File: config.mk
export PLATFORM = ihp-sg13g2
export DESIGN_NAME = periph_bus_arbiter
export DESIGN_NICKNAME = d
export VERILOG_FILES = /design/src/rtl/periph_bus_arbiter.sv
export SDC_FILE = /design/constraint.sdc
export NUM_CORES = 1
export LEC_CHECK = 0
export CAP_MARGIN = 20
export CORE_ASPECT_RATIO = 0.5
export CORE_MARGIN = 20
export CORE_UTILIZATION = 45
export DETAILED_ROUTE_END_ITERATION = 10
export DONT_BUFFER_PORTS = 1
export SLEW_MARGIN = 10
export SYNTH_ARGS = -nofsm -noshare
export SYNTH_HDL_FRONTEND = slang
export SYNTH_SLANG_ARGS = --single-unit
File: constraint.sdc
create_clock -name clk -period 0.9 [get_ports clk]
set_input_delay 0.09 -clock clk [delete_from_list [all_inputs] [get_ports clk]]
set_output_delay 0.09 -clock clk [all_outputs]
set_load 0.1 [all_outputs]
File: src/rtl/periph_bus_arbiter.sv
// Two-master round-robin arbiter for the peripheral register bus, with registered read return.
// Define PERIPH_ARB_LOCK_LIMIT_EN to bound a locked owner to MAX_LOCK transfers while the other master waits.
module periph_bus_arbiter #(
    parameter int unsigned ADDR_W   = 5,
    parameter int unsigned DATA_W   = 32,
    parameter int unsigned MAX_LOCK = 16
) (
    input  logic              clk,
    input  logic              rst_n,
    input  logic              m0_req,
    input  logic              m0_lock,
    input  logic [ADDR_W-1:0] m0_A,
    input  logic [DATA_W-1:0] m0_WD,
    input  logic              m0_WE,
    output logic              m0_gnt,
    output logic              m0_rvalid,
    output logic [DATA_W-1:0] m0_RD,
    input  logic              m1_req,
    input  logic              m1_lock,
    input  logic [ADDR_W-1:0] m1_A,
    input  logic [DATA_W-1:0] m1_WD,
    input  logic              m1_WE,
    output logic              m1_gnt,
    output logic              m1_rvalid,
    output logic [DATA_W-1:0] m1_RD,
    output logic [ADDR_W-1:0] p_A,
    output logic [DATA_W-1:0] p_WD,
    output logic              p_WE,
    input  logic [DATA_W-1:0] p_RD
);

    typedef enum logic [1:0] {
        IDLE = 2'd0,
        OWN0 = 2'd1,
        OWN1 = 2'd2
    } state_t;

    state_t state, state_nxt;
    logic   last, last_nxt;
    logic   xfer0, xfer1;
    logic   hold;
    logic   lock_exh;

    if (MAX_LOCK == 0) begin : g_bad_max_lock
        $error("MAX_LOCK must be at least 1");
    end

    assign m0_gnt = (state == OWN0);
    assign m1_gnt = (state == OWN1);

    always_comb begin
        xfer0    = (state == OWN0) && m0_req;
        xfer1    = (state == OWN1) && m1_req;
        last_nxt = last;
        if (xfer0) begin
            last_nxt = 1'b0;
        end else if (xfer1) begin
            last_nxt = 1'b1;
        end
    end

    always_comb begin
        p_A  = '0;
        p_WD = '0;
        p_WE = 1'b0;
        if (xfer0) begin
            p_A  = m0_A;
            p_WD = m0_WD;
            p_WE = m0_WE;
        end else if (xfer1) begin
            p_A  = m1_A;
            p_WD = m1_WD;
            p_WE = m1_WE;
        end
    end

    // Round-robin uses the owner of this cycle's transfer, so a completing master yields on a tie.
    always_comb begin
        hold      = ((xfer0 && m0_lock) || (xfer1 && m1_lock)) && !lock_exh;
        state_nxt = IDLE;
        if (hold) begin
            state_nxt = state;
        end else if (m0_req && m1_req) begin
            state_nxt = last_nxt ? OWN0 : OWN1;
        end else if (m0_req) begin
            state_nxt = OWN0;
        end else if (m1_req) begin
            state_nxt = OWN1;
        end
    end

`ifdef PERIPH_ARB_LOCK_LIMIT_EN
    localparam int unsigned CNT_W = $clog2(MAX_LOCK + 1);

    logic [CNT_W-1:0] lock_cnt, lock_cnt_inc, lock_cnt_nxt;
    logic             locked_xfer;

    // Exhaustion is judged on the count including this transfer, giving exactly MAX_LOCK locked transfers.
    always_comb begin
        locked_xfer  = (xfer0 && m0_lock && m1_req) || (xfer1 && m1_lock && m0_req);
        lock_cnt_inc = locked_xfer ? (lock_cnt + 1'b1) : '0;
        lock_exh     = locked_xfer && (lock_cnt_inc == CNT_W'(MAX_LOCK));
    end

    always_comb begin
        lock_cnt_nxt = (state_nxt == state) ? lock_cnt_inc : '0;
    end

    always_ff @(posedge clk or negedge rst_n) begin
        if (!rst_n) begin
            lock_cnt <= '0;
        end else begin
            lock_cnt <= lock_cnt_nxt;
        end
    end
`else
    assign lock_exh = 1'b0;
`endif

    always_ff @(posedge clk or negedge rst_n) begin
        if (!rst_n) begin
            state     <= IDLE;
            last      <= 1'b1;
            m0_rvalid <= 1'b0;
            m1_rvalid <= 1'b0;
            m0_RD     <= '0;
            m1_RD     <= '0;
        end else begin
            state     <= state_nxt;
            last      <= last_nxt;
            m0_rvalid <= xfer0;
            m1_rvalid <= xfer1;
            if (xfer0) begin
                m0_RD <= p_RD;
            end
            if (xfer1) begin
                m1_RD <= p_RD;
            end
        end
    end

endmodule
==> results of run 1 <==
per-stage QoR:
| step | setup TNS, ps | power, W | area (um2) | util (%) | instances |
|---|---|---|---|---|---|
| after global placement | -1620 | 0.0118 | 8530 | 65.5 | 405 |
| after floorplan | -28460 | 0.0103 | 6170 | - | 284 |
| after detailed placement | -5150 | 0.0119 | 8540 | 65.5 | 406 |
| final | -20620 | 0.0161 | 10500 | 80.8 | 476 |
| after global routing | -26340 | 0.0165 | 10500 | 80.8 | 476 |
| after CTS | -15530 | 0.0160 | 10200 | 77.9 | 471 |
routing by layer:
layer / global-route usage [%] / up-vias / wire length (um)
Metal4: 0 / 0 / 365
Metal1: - / 1364 / -
Metal2: 24.8 / 1338 / 9980
Metal3: 14.7 / 44 / 8030
Metal5: 0 / - / 0
registers in the layout, indices dropped and copies added, names as in the netlist:
name / count
m1_rvalid: 1
m1_RD: 32
m0_rvalid: 1
m0_RD: 32
state: 2
last: 1
cell usage in the layout, fill, tap and decap left out, types with 2 or more instances in the layout:
cell	instances
a21o_2	38
buf_1	8
buf_16	64
buf_2	72
buf_8	18
dfrbpq_1	67
dfrbpq_2	2
dlygate4sd3_1	34
inv_1	53
mux2_1	63
mux2_2	2
nor2_1	16
nor2_2	23
nor2b_1	3
nor3_1	2
o21ai_1	3
cells by family (layout without fill, tap and decap cells):
family,count (synthesis),in the layout
flops,69,69
mux,65,65
buf+inv,58,250
simple gates,50,50
compound gates,42,42
power breakdown:
group / switching, W / total [W] / internal, W
sequential: 0.000352 / 0.00576 / 0.00540
clock: 0.00112 / 0.00381 / 0.00269
combinational: 0.00458 / 0.00650 / 0.00192
worst max-delay path, cell delays in order (launching register included):
cell,delay (ps)
dfrbpq_2,190
nand3b_1,170
buf_8,150
buf_8,90
nor2_1,60
a21o_2,110
buf_16,90
area by class of cell:
cell class                 instances  area share, %
multi-input combinational        157           21.4
inverter                          42           2.17
timing repair buffer             180           36.6
sequential                        69           32.1
clock inverter                    11          0.568
clock buffer                      17           7.11
timing repair:
item,4_1_cts,5_1_grt
pin swaps,3,4
setup endpoints to repair,76,101
resized for setup,31,38
gates cloned,0,0
endpoints found under the hold margin,136,69
setup buffers,4,5
final timing paths:
kind                       slack [ps]  cells after the start   endpoint      start
min reg2reg                       310                      1  m1_RD[13]  m1_RD[13]
max in group asynchronous         950                      0  m1_RD[31]      rst_n
min in group clk                   10                      2   state[0]     m1_req
max reg2reg                      -210                      7   m0_RD[2]   state[0]
max                              -340                      6    p_WD[0]   state[0]
min                              -100                      0  m0_RD[28]      rst_n
==> impl_metrics.tcl, run 1 <==
set metrics [dict create \
    wl_per_cell_um 38.6 \
    seqCellArea_mm2 0.00338 \
    final_nets 581 \
    track_usage_pct 9.51 \
    synth-compound-area-share_pct 8.51 \
    num-fill-cells 403 \
    fin_ws_ps -344 \
    syn-num-nets 398 \
    ioPinCount 220 \
    core_area_mm2 0.0130 \
    cts_max_level 4 \
    ys_types 20 \
    synth_area_leaders "dfrbpq_1 55%, mux2_1 19%, a21o_1 7.9%" \
    max_freq_ghz 0.804 \
    cts_buffers 17 \
    synth_comb_area_leader "multiplexers" \
    yosysMostFrequentCell "dfrbpq_1" \
    synth_common_cells "69 x dfrbpq_1, 63 x mux2_1, 42 x inv_1" \
    fin_skew_ps 7.54 \
    cts_tree "done" \
    grt_pass1_wl_um 25500 \
    outcome "finished with violations" \
    post-place-ws_ps -192 \
    whs_ps -98.0 \
    hold_violations 69 \
    powerDensity_mw_per_mm2 1530 \
    final_antenna_net_count 0 \
    clock-root-buffer "buf_8" \
    synth-simple-area-share_pct 6.51 \
    drt_iter0_drc 76 \
    syn_inst 284 \
    path_class "reg -> out" \
    tightest_slew_ps 232 \
    post-dp-hpwl_um 14000 \
    clk_latency_ps 290 \
    portBuffers 0 \
    first_global_vias 3009 \
    layout-drive-gt1-share_pct 46.6 \
    initial_core_util_pct 46.8 \
    grt_max_degree 70 \
    worstPathArrival_ps 1150 \
    finalMaxSlewViolations 0 \
    cts.reportedPaths.clkPinSlew_ps 30 \
    drc 0 \
    ctsLongestPathBuffers 2 \
    required_ps 810 \
    drv_cap 0 \
    syn_to_final_growth_pct 72.7 \
    period_share_pct 138 \
    synth.mux.area_fraction_pct 19.4 \
    dr.pass1.iters 4 \
    ys_seq_area_share_pct 55.4 \
    hold_path.class "in -> async" \
    die_w_um 205 \
    synth-warning-count 1 \
    cts_hold_buf 34 \
    synthFlopType "dfrbpq_1" \
    post-route-min-period_ps 1240 \
    synth.top_cell.area_share_pct 55.4 \
    slew_headroom_pct 90.8 \
    synth_seq_cells 69 \
    taps 0 \
    grt_setup_unrepaired "yes" \
    routabilityCongestion 0.682 \
    yosys.area_share.xor_xnor_pct 0 \
    die_area_mm2 0.0250 \
    dr_total_vias 2746 \
    end_kind "output port" \
    diodes 0 \
    violations "negative hold slack, max-fanout violations, negative setup slack" \
    fanout_violations 1 \
    die_height_um 122 \
    synth.avg_cell_area_um2 21.5 \
    grt-ovfl-total 0 \
    synthesis.area_mm2 0.00610 \
    viasPerCell 5.77 \
    crit_fanout 8 \
    setup_viol 101 \
    row_count 21 \
    leakagePower_nw 319 \
    multi_input_area_mm2 0.00225 \
    yosysTopAreaCell "dfrbpq_1" \
    wirelength_um 18400 \
    antenna_found_initial 0 \
    clock_sinks 69 \
    setup.worst_path.start_class "flop" \
    vdd_drop_max_mv 12.3 \
]
No activity file was read; power rests on OpenSTA's default activity.
==> run 2, diff against run 1 <==
--- a/config.mk
+++ b/config.mk
@@ -6,7 +6,6 @@
 export NUM_CORES = 1
 export LEC_CHECK = 0
 export CAP_MARGIN = 20
-export CORE_ASPECT_RATIO = 0.5
 export CORE_MARGIN = 20
 export CORE_UTILIZATION = 45
 export DETAILED_ROUTE_END_ITERATION = 10
==> run 2 against run 1 <==
Effect of this change:
- the flow still finishes with violations (negative hold slack, max-fanout violations, negative setup slack)
- sequential power about the same
- clock power decreased by 40%
- count of clock-buffer cells in the layout increased by 4
- largest cell class unchanged
==> impl_metrics.tcl, run 2 (synthesized netlist as in run 1, its figures left out) <==
set metrics [dict create \
    outcome "finished with violations" \
    violations "negative hold slack, max-fanout violations, negative setup slack" \
    seqCellArea_mm2 0.00338 \
    clock-root-buffer "buf_4" \
    worstPathArrival_ps 1180 \
    die_height_um 156 \
    max_stage_delay_ps 190 \
    crit_fanout 8 \
    slew_headroom_pct 90.8 \
    reg.largest.list "m0_RD: 32 flops, m1_RD: 32 flops, state: 2 flops" \
    final_cell_mix "69 x buf_2, 67 x dfrbpq_1, 63 x mux2_1" \
    setup.worst_path.start_class "flop" \
    required_ps 810 \
    design_area_mm2 0.0103 \
    cp_cell_sequence "nor2b_2, and2_2, buf_8, buf_16, a21o_2, buf_16" \
    route.metal4.wl_um 151 \
    dr.pass1.iters 4 \
    diodes 0 \
    worst_r2r_startpoint "state[0]" \
    ctsLongestPathBuffers 2 \
    r2r_slack_ps -170 \
    drv_cap 0 \
    crit_cells 6 \
    final_nets 585 \
    final_antenna_net_count 0 \
    grt_setup_unrepaired "yes" \
    antenna_found_initial 0 \
    timing.rr.end "m0_RD[9]" \
    utilization_pct 77.9 \
    cts_hold_buf 34 \
    wl_per_cell_um 35.9 \
    num-fill-cells 452 \
    tightest_slew_ps 230 \
    first_global_vias 2977 \
    drt_iter0_drc 113 \
    metal3_length_um 7760 \
    clk_latency_ps 330 \
    die_w_um 156 \
    path_delay_family "buffers and inverters" \
    track_usage_pct 9.62 \
    initial_core_util_pct 46.3 \
    wirelength_um 17400 \
    viasPerCell 5.48 \
    clock_sinks 69 \
    startpoint "state[0]" \
    multi_input_area_mm2 0.00227 \
    taps 0 \
    ff2ff_path_depth 7 \
    power.share.clock_pct 15.8 \
    leakagePower_nw 335 \
    comb_power_share_pct 44.7 \
    row_count 30 \
    layout-drive-gt1-share_pct 47.1 \
    post-dp-hpwl_um 13300 \
    setup_viol 78 \
    cts_tree "done" \
    end_kind "output port" \
    finalMaxSlewViolations 0 \
    core_area_mm2 0.0132 \
    whs_ps -137 \
    path_class "reg -> out" \
    cts_buffers 17 \
    hold_path.class "in -> async" \
    dr_total_vias 2654 \
    slowest_stage "dfrbpq_2" \
    portBuffers 0 \
    path_common_cell "buf_16" \
    fin_ws_ps -368 \
    vdd_drop_max_mv 16.2 \
    grt-ovfl-total 0 \
    routabilityCongestion 0.681 \
    cts.reportedPaths.clkPinSlew_ps 30 \
    fin_skew_ps 2.93 \
    final_common_cell "buf_2" \
    post-route-min-period_ps 1270 \
    max_freq_ghz 0.789 \
    drc 0 \
    hold_violations 69 \
    swShare_pct 39.8 \
    period_share_pct 141 \
    power.net_switching_w 0.00580 \
    seqPwrFrac_pct 39.4 \
    powerDensity_mw_per_mm2 1420 \
    fanout_violations 1 \
    grt_max_degree 70 \
    wl_metal2_um 9450 \
    crit_buf_inv 3 \
    cts_max_level 4 \
    ioPinCount 220 \
    grt_pass1_wl_um 24800 \
    endpoint "p_WD[0]" \
    dpl_cell_area_mm2 0.00849 \
    die_area_mm2 0.0245 \
    syn_to_final_growth_pct 68.2 \
    intPower_w 0.00876 \
]
-- run 2: worst min path at each step --
stage / startpoint / to / depth (start not counted)
final: rst_n / m0_RD[27] / 0
after global routing: rst_n / m0_RD[27] / 0
after CTS: rst_n / m0_RD[27] / 0
after detailed placement: m0_req / state[0] / 1
after global placement: m0_req / state[0] / 1
after floorplan: m0_req / state[0] / 1
-- run 2: cell type report --
class	count	share of cell area [%]
clock buffer	21	4.10
clock inverter	11	0.583
inverter	42	2.23
multi-input combinational	157	22.1
sequential	69	33.0
timing repair buffer	184	38.0
-- run 2: power by group through the flow --
stage | Clock, W | Sequential [W] | Combinational, W
CTS | 0.00233 | 0.00574 | 0.00649
finish | 0.00230 | 0.00574 | 0.00651
detailed placement | 0 | 0.00575 | 0.00615
global placement | 0 | 0.00572 | 0.00610
global route | 0.00248 | 0.00581 | 0.00670
floorplan | 0 | 0.00894 | 0.00138
-- run 2: metrics by stage --
stage / setup WS [ps] / TNS, ps / hold WS, ps / power (W) / instances
after floorplan: -433 / -28460 / 180 / 0.0103 / 284
after global placement: -41.1 / -1620 / 186 / 0.0118 / 410
after detailed placement: -70.4 / -2750 / 190 / 0.0119 / 410
after CTS: -367 / -16760 / -131 / 0.0146 / 486
after global routing: -441 / -22800 / -147 / 0.0150 / 484
final: -368 / -17230 / -137 / 0.0146 / 484
-- run 2: per-layer routing --
| metal | GRT usage [%] | part of all wire, % | vias to the layer above |
|---|---|---|---|
| Metal4 | 0.114 | 0.87 | 0 |
| Metal2 | 24.0 | 54 | 1241 |
| Metal3 | 15.4 | 45 | 36 |
| Metal5 | 0 | 0 | - |
| Metal1 | - | - | 1377 |
-- run 2: timing repair --
action / CTS / global route
setup buffers: 24 / 3
endpoints found under the hold margin: 136 / 69
endpoints found under the setup margin: 90 / 103
gates resized for setup: 65 / 28
pin swaps: 16 / 4
==> run 3, diff against run 2 <==
--- a/config.mk
+++ b/config.mk
@@ -10,6 +10,7 @@
 export CORE_UTILIZATION = 45
 export DETAILED_ROUTE_END_ITERATION = 10
 export DONT_BUFFER_PORTS = 1
+export SKIP_LAST_GASP = 1
 export SLEW_MARGIN = 10
 export SYNTH_ARGS = -nofsm -noshare
 export SYNTH_HDL_FRONTEND = slang
==> run 3 against run 2 <==
Effect of this change:
- the run still ends with negative hold slack, max-fanout violations, negative setup slack unresolved
- total power is 0.19% lower
- final cell count is 0.21% lower
- count of clock-buffer cells in the layout stayed put
- clock skew hardly changed
- setup slack worse by 4.1 ps
- hold slack worse by 1.6 ps
- fmax is 0.32% lower
- register-to-register slack better by 20 ps
- via count is 1.1% higher
- critical path type unchanged
- critical endpoint unchanged
- largest cell class unchanged
==> impl_metrics.tcl, run 3 (synthesized netlist as in run 1, its figures left out) <==
set metrics [dict create \
    outcome "finished with violations" \
    violations "negative hold slack, max-fanout violations, negative setup slack" \
    die_height_um 156 \
    portBuffers 0 \
    grt-ovfl-total 0 \
    ioPinCount 220 \
    powerDensity_mw_per_mm2 1430 \
    busiest_layer "Metal2" \
    clock_sinks 69 \
    row_count 30 \
    initial_core_util_pct 46.3 \
    fin_skew_ps 3.29 \
    placed_cells 410 \
    antenna_found_initial 0 \
    syn_to_final_growth_pct 66.3 \
    finalMaxSlewViolations 0 \
    cts_hold_buf 34 \
    grt_setup_unrepaired "yes" \
    dpl_cell_area_mm2 0.00849 \
    clk_latency_ps 330 \
    clock-root-buffer "buf_4" \
    use_metal3_pct 15.4 \
    num-fill-cells 457 \
    required_ps 810 \
    hold_violations 69 \
    fanout_violations 1 \
    post-route-min-period_ps 1270 \
    final_common_cell "buf_2" \
    setup.worst_path.start_class "flop" \
    wirelength_um 17400 \
    use_metal4_pct 0 \
    fin_ws_ps -372 \
    dr_total_vias 2682 \
    cp_cell_sequence "nor2b_2, and2_2, buf_8, buf_16, a21o_2, buf_16" \
    path_class "reg -> out" \
    grt_pass1_wl_um 24800 \
    die_w_um 156 \
    drv_cap 0 \
    drt_iter0_drc 123 \
    post-dp-hpwl_um 13300 \
    cts.reportedPaths.clkPinSlew_ps 30 \
    leakagePower_nw 340 \
    core_area_mm2 0.0132 \
    vdd_drop_max_mv 16.2 \
    whs_ps -138 \
    end_kind "output port" \
    first_global_vias 2976 \
    ctsLongestPathBuffers 2 \
    wl_per_cell_um 36.0 \
    drc 0 \
    grt_max_degree 70 \
    gr-usage-metal2_pct 24.1 \
    post-place-ws_ps -70.4 \
    die_area_mm2 0.0245 \
    design_area_mm2 0.0101 \
    hold_path.class "in -> async" \
    cts_max_level 4 \
    period_share_pct 141 \
    fin_cells 483 \
    tightest_slew_ps 229 \
    max_freq_ghz 0.786 \
    final_antenna_net_count 0 \
    taps 0 \
    track_usage_pct 9.63 \
    viasPerCell 5.55 \
    final_cell_mix "68 x buf_2, 67 x dfrbpq_1, 63 x mux2_1" \
    layout-drive-gt1-share_pct 46.0 \
    max_stage_delay_ps 190 \
    worstPathArrival_ps 1180 \
    slew_headroom_pct 90.9 \
    final_nets 584 \
    dr.pass1.iters 4 \
    reg.largest.list "m0_RD: 32 flops, m1_RD: 32 flops, state: 2 flops" \
    cts_tree "done" \
    setup_viol 81 \
    diodes 0 \
    fin_setup_tns_ps -16780 \
    routabilityCongestion 0.681 \
    path_common_cell "buf_16" \
    crit_fanout 8 \
    cts_buffers 17 \
    slowest_stage "dfrbpq_2" \
]
-- run 3: path summary, 6_finish.rpt --
path                       startpoint        end  slack (ps)  depth (start not counted)
max in group asynchronous       rst_n  m1_RD[20]        1000                          0
hold / removal                  rst_n  m0_RD[27]        -140                          0
setup / recovery             state[0]    p_WD[0]        -370                          6
setup reg to reg             state[0]   m0_RD[9]        -150                          7
min in group clk              m0_lock   state[1]          50                          3
hold reg to reg             m0_RD[17]  m0_RD[17]         320                          1
-- run 3: worst max-delay path: cells and delay by family (launching register included) --
family | cells | cell delay, ps
buffers and inverters | 3 | 270
flip-flops | 1 | 190
AND/OR/NAND/NOR | 2 | 250
AO/OA/AOI/OAI | 1 | 140
-- run 3: cell type report --
cell class	instances	area, um2	share of cell area [%]
clock buffer	21	421	4.15
multi-input combinational	157	2260	22.2
clock inverter	11	59.9	0.590
timing repair buffer	183	3800	37.4
sequential	69	3380	33.4
inverter	42	229	2.25
-- run 3: per-layer routing --
metal   routed length, um  share of wire, %
Metal4                186               1.1
Metal3               7770                45
Metal5                  0                 0
Metal2               9450                54
-- run 3: metrics by stage --
stage,utilization [%],power [W]
3_5_place_dp,64.5,0.0119
4_1_cts,76.4,0.0145
5_1_grt,77.0,0.0150
3_3_place_gp,64.5,0.0118
2_1_floorplan,-,0.0103
6_report,77.0,0.0145
-- run 3: timing repair --
item	4_1_cts	5_1_grt
endpoints found under the setup margin	90	104
pin swaps	16	5
gates resized for setup	57	24
setup buffers	24	3
hold endpoints to repair	136	69
-- run 3: power by group --
part           switching [W]  internal (W)
sequential          0.000349       0.00540
clock               0.000880       0.00142
combinational        0.00457       0.00192
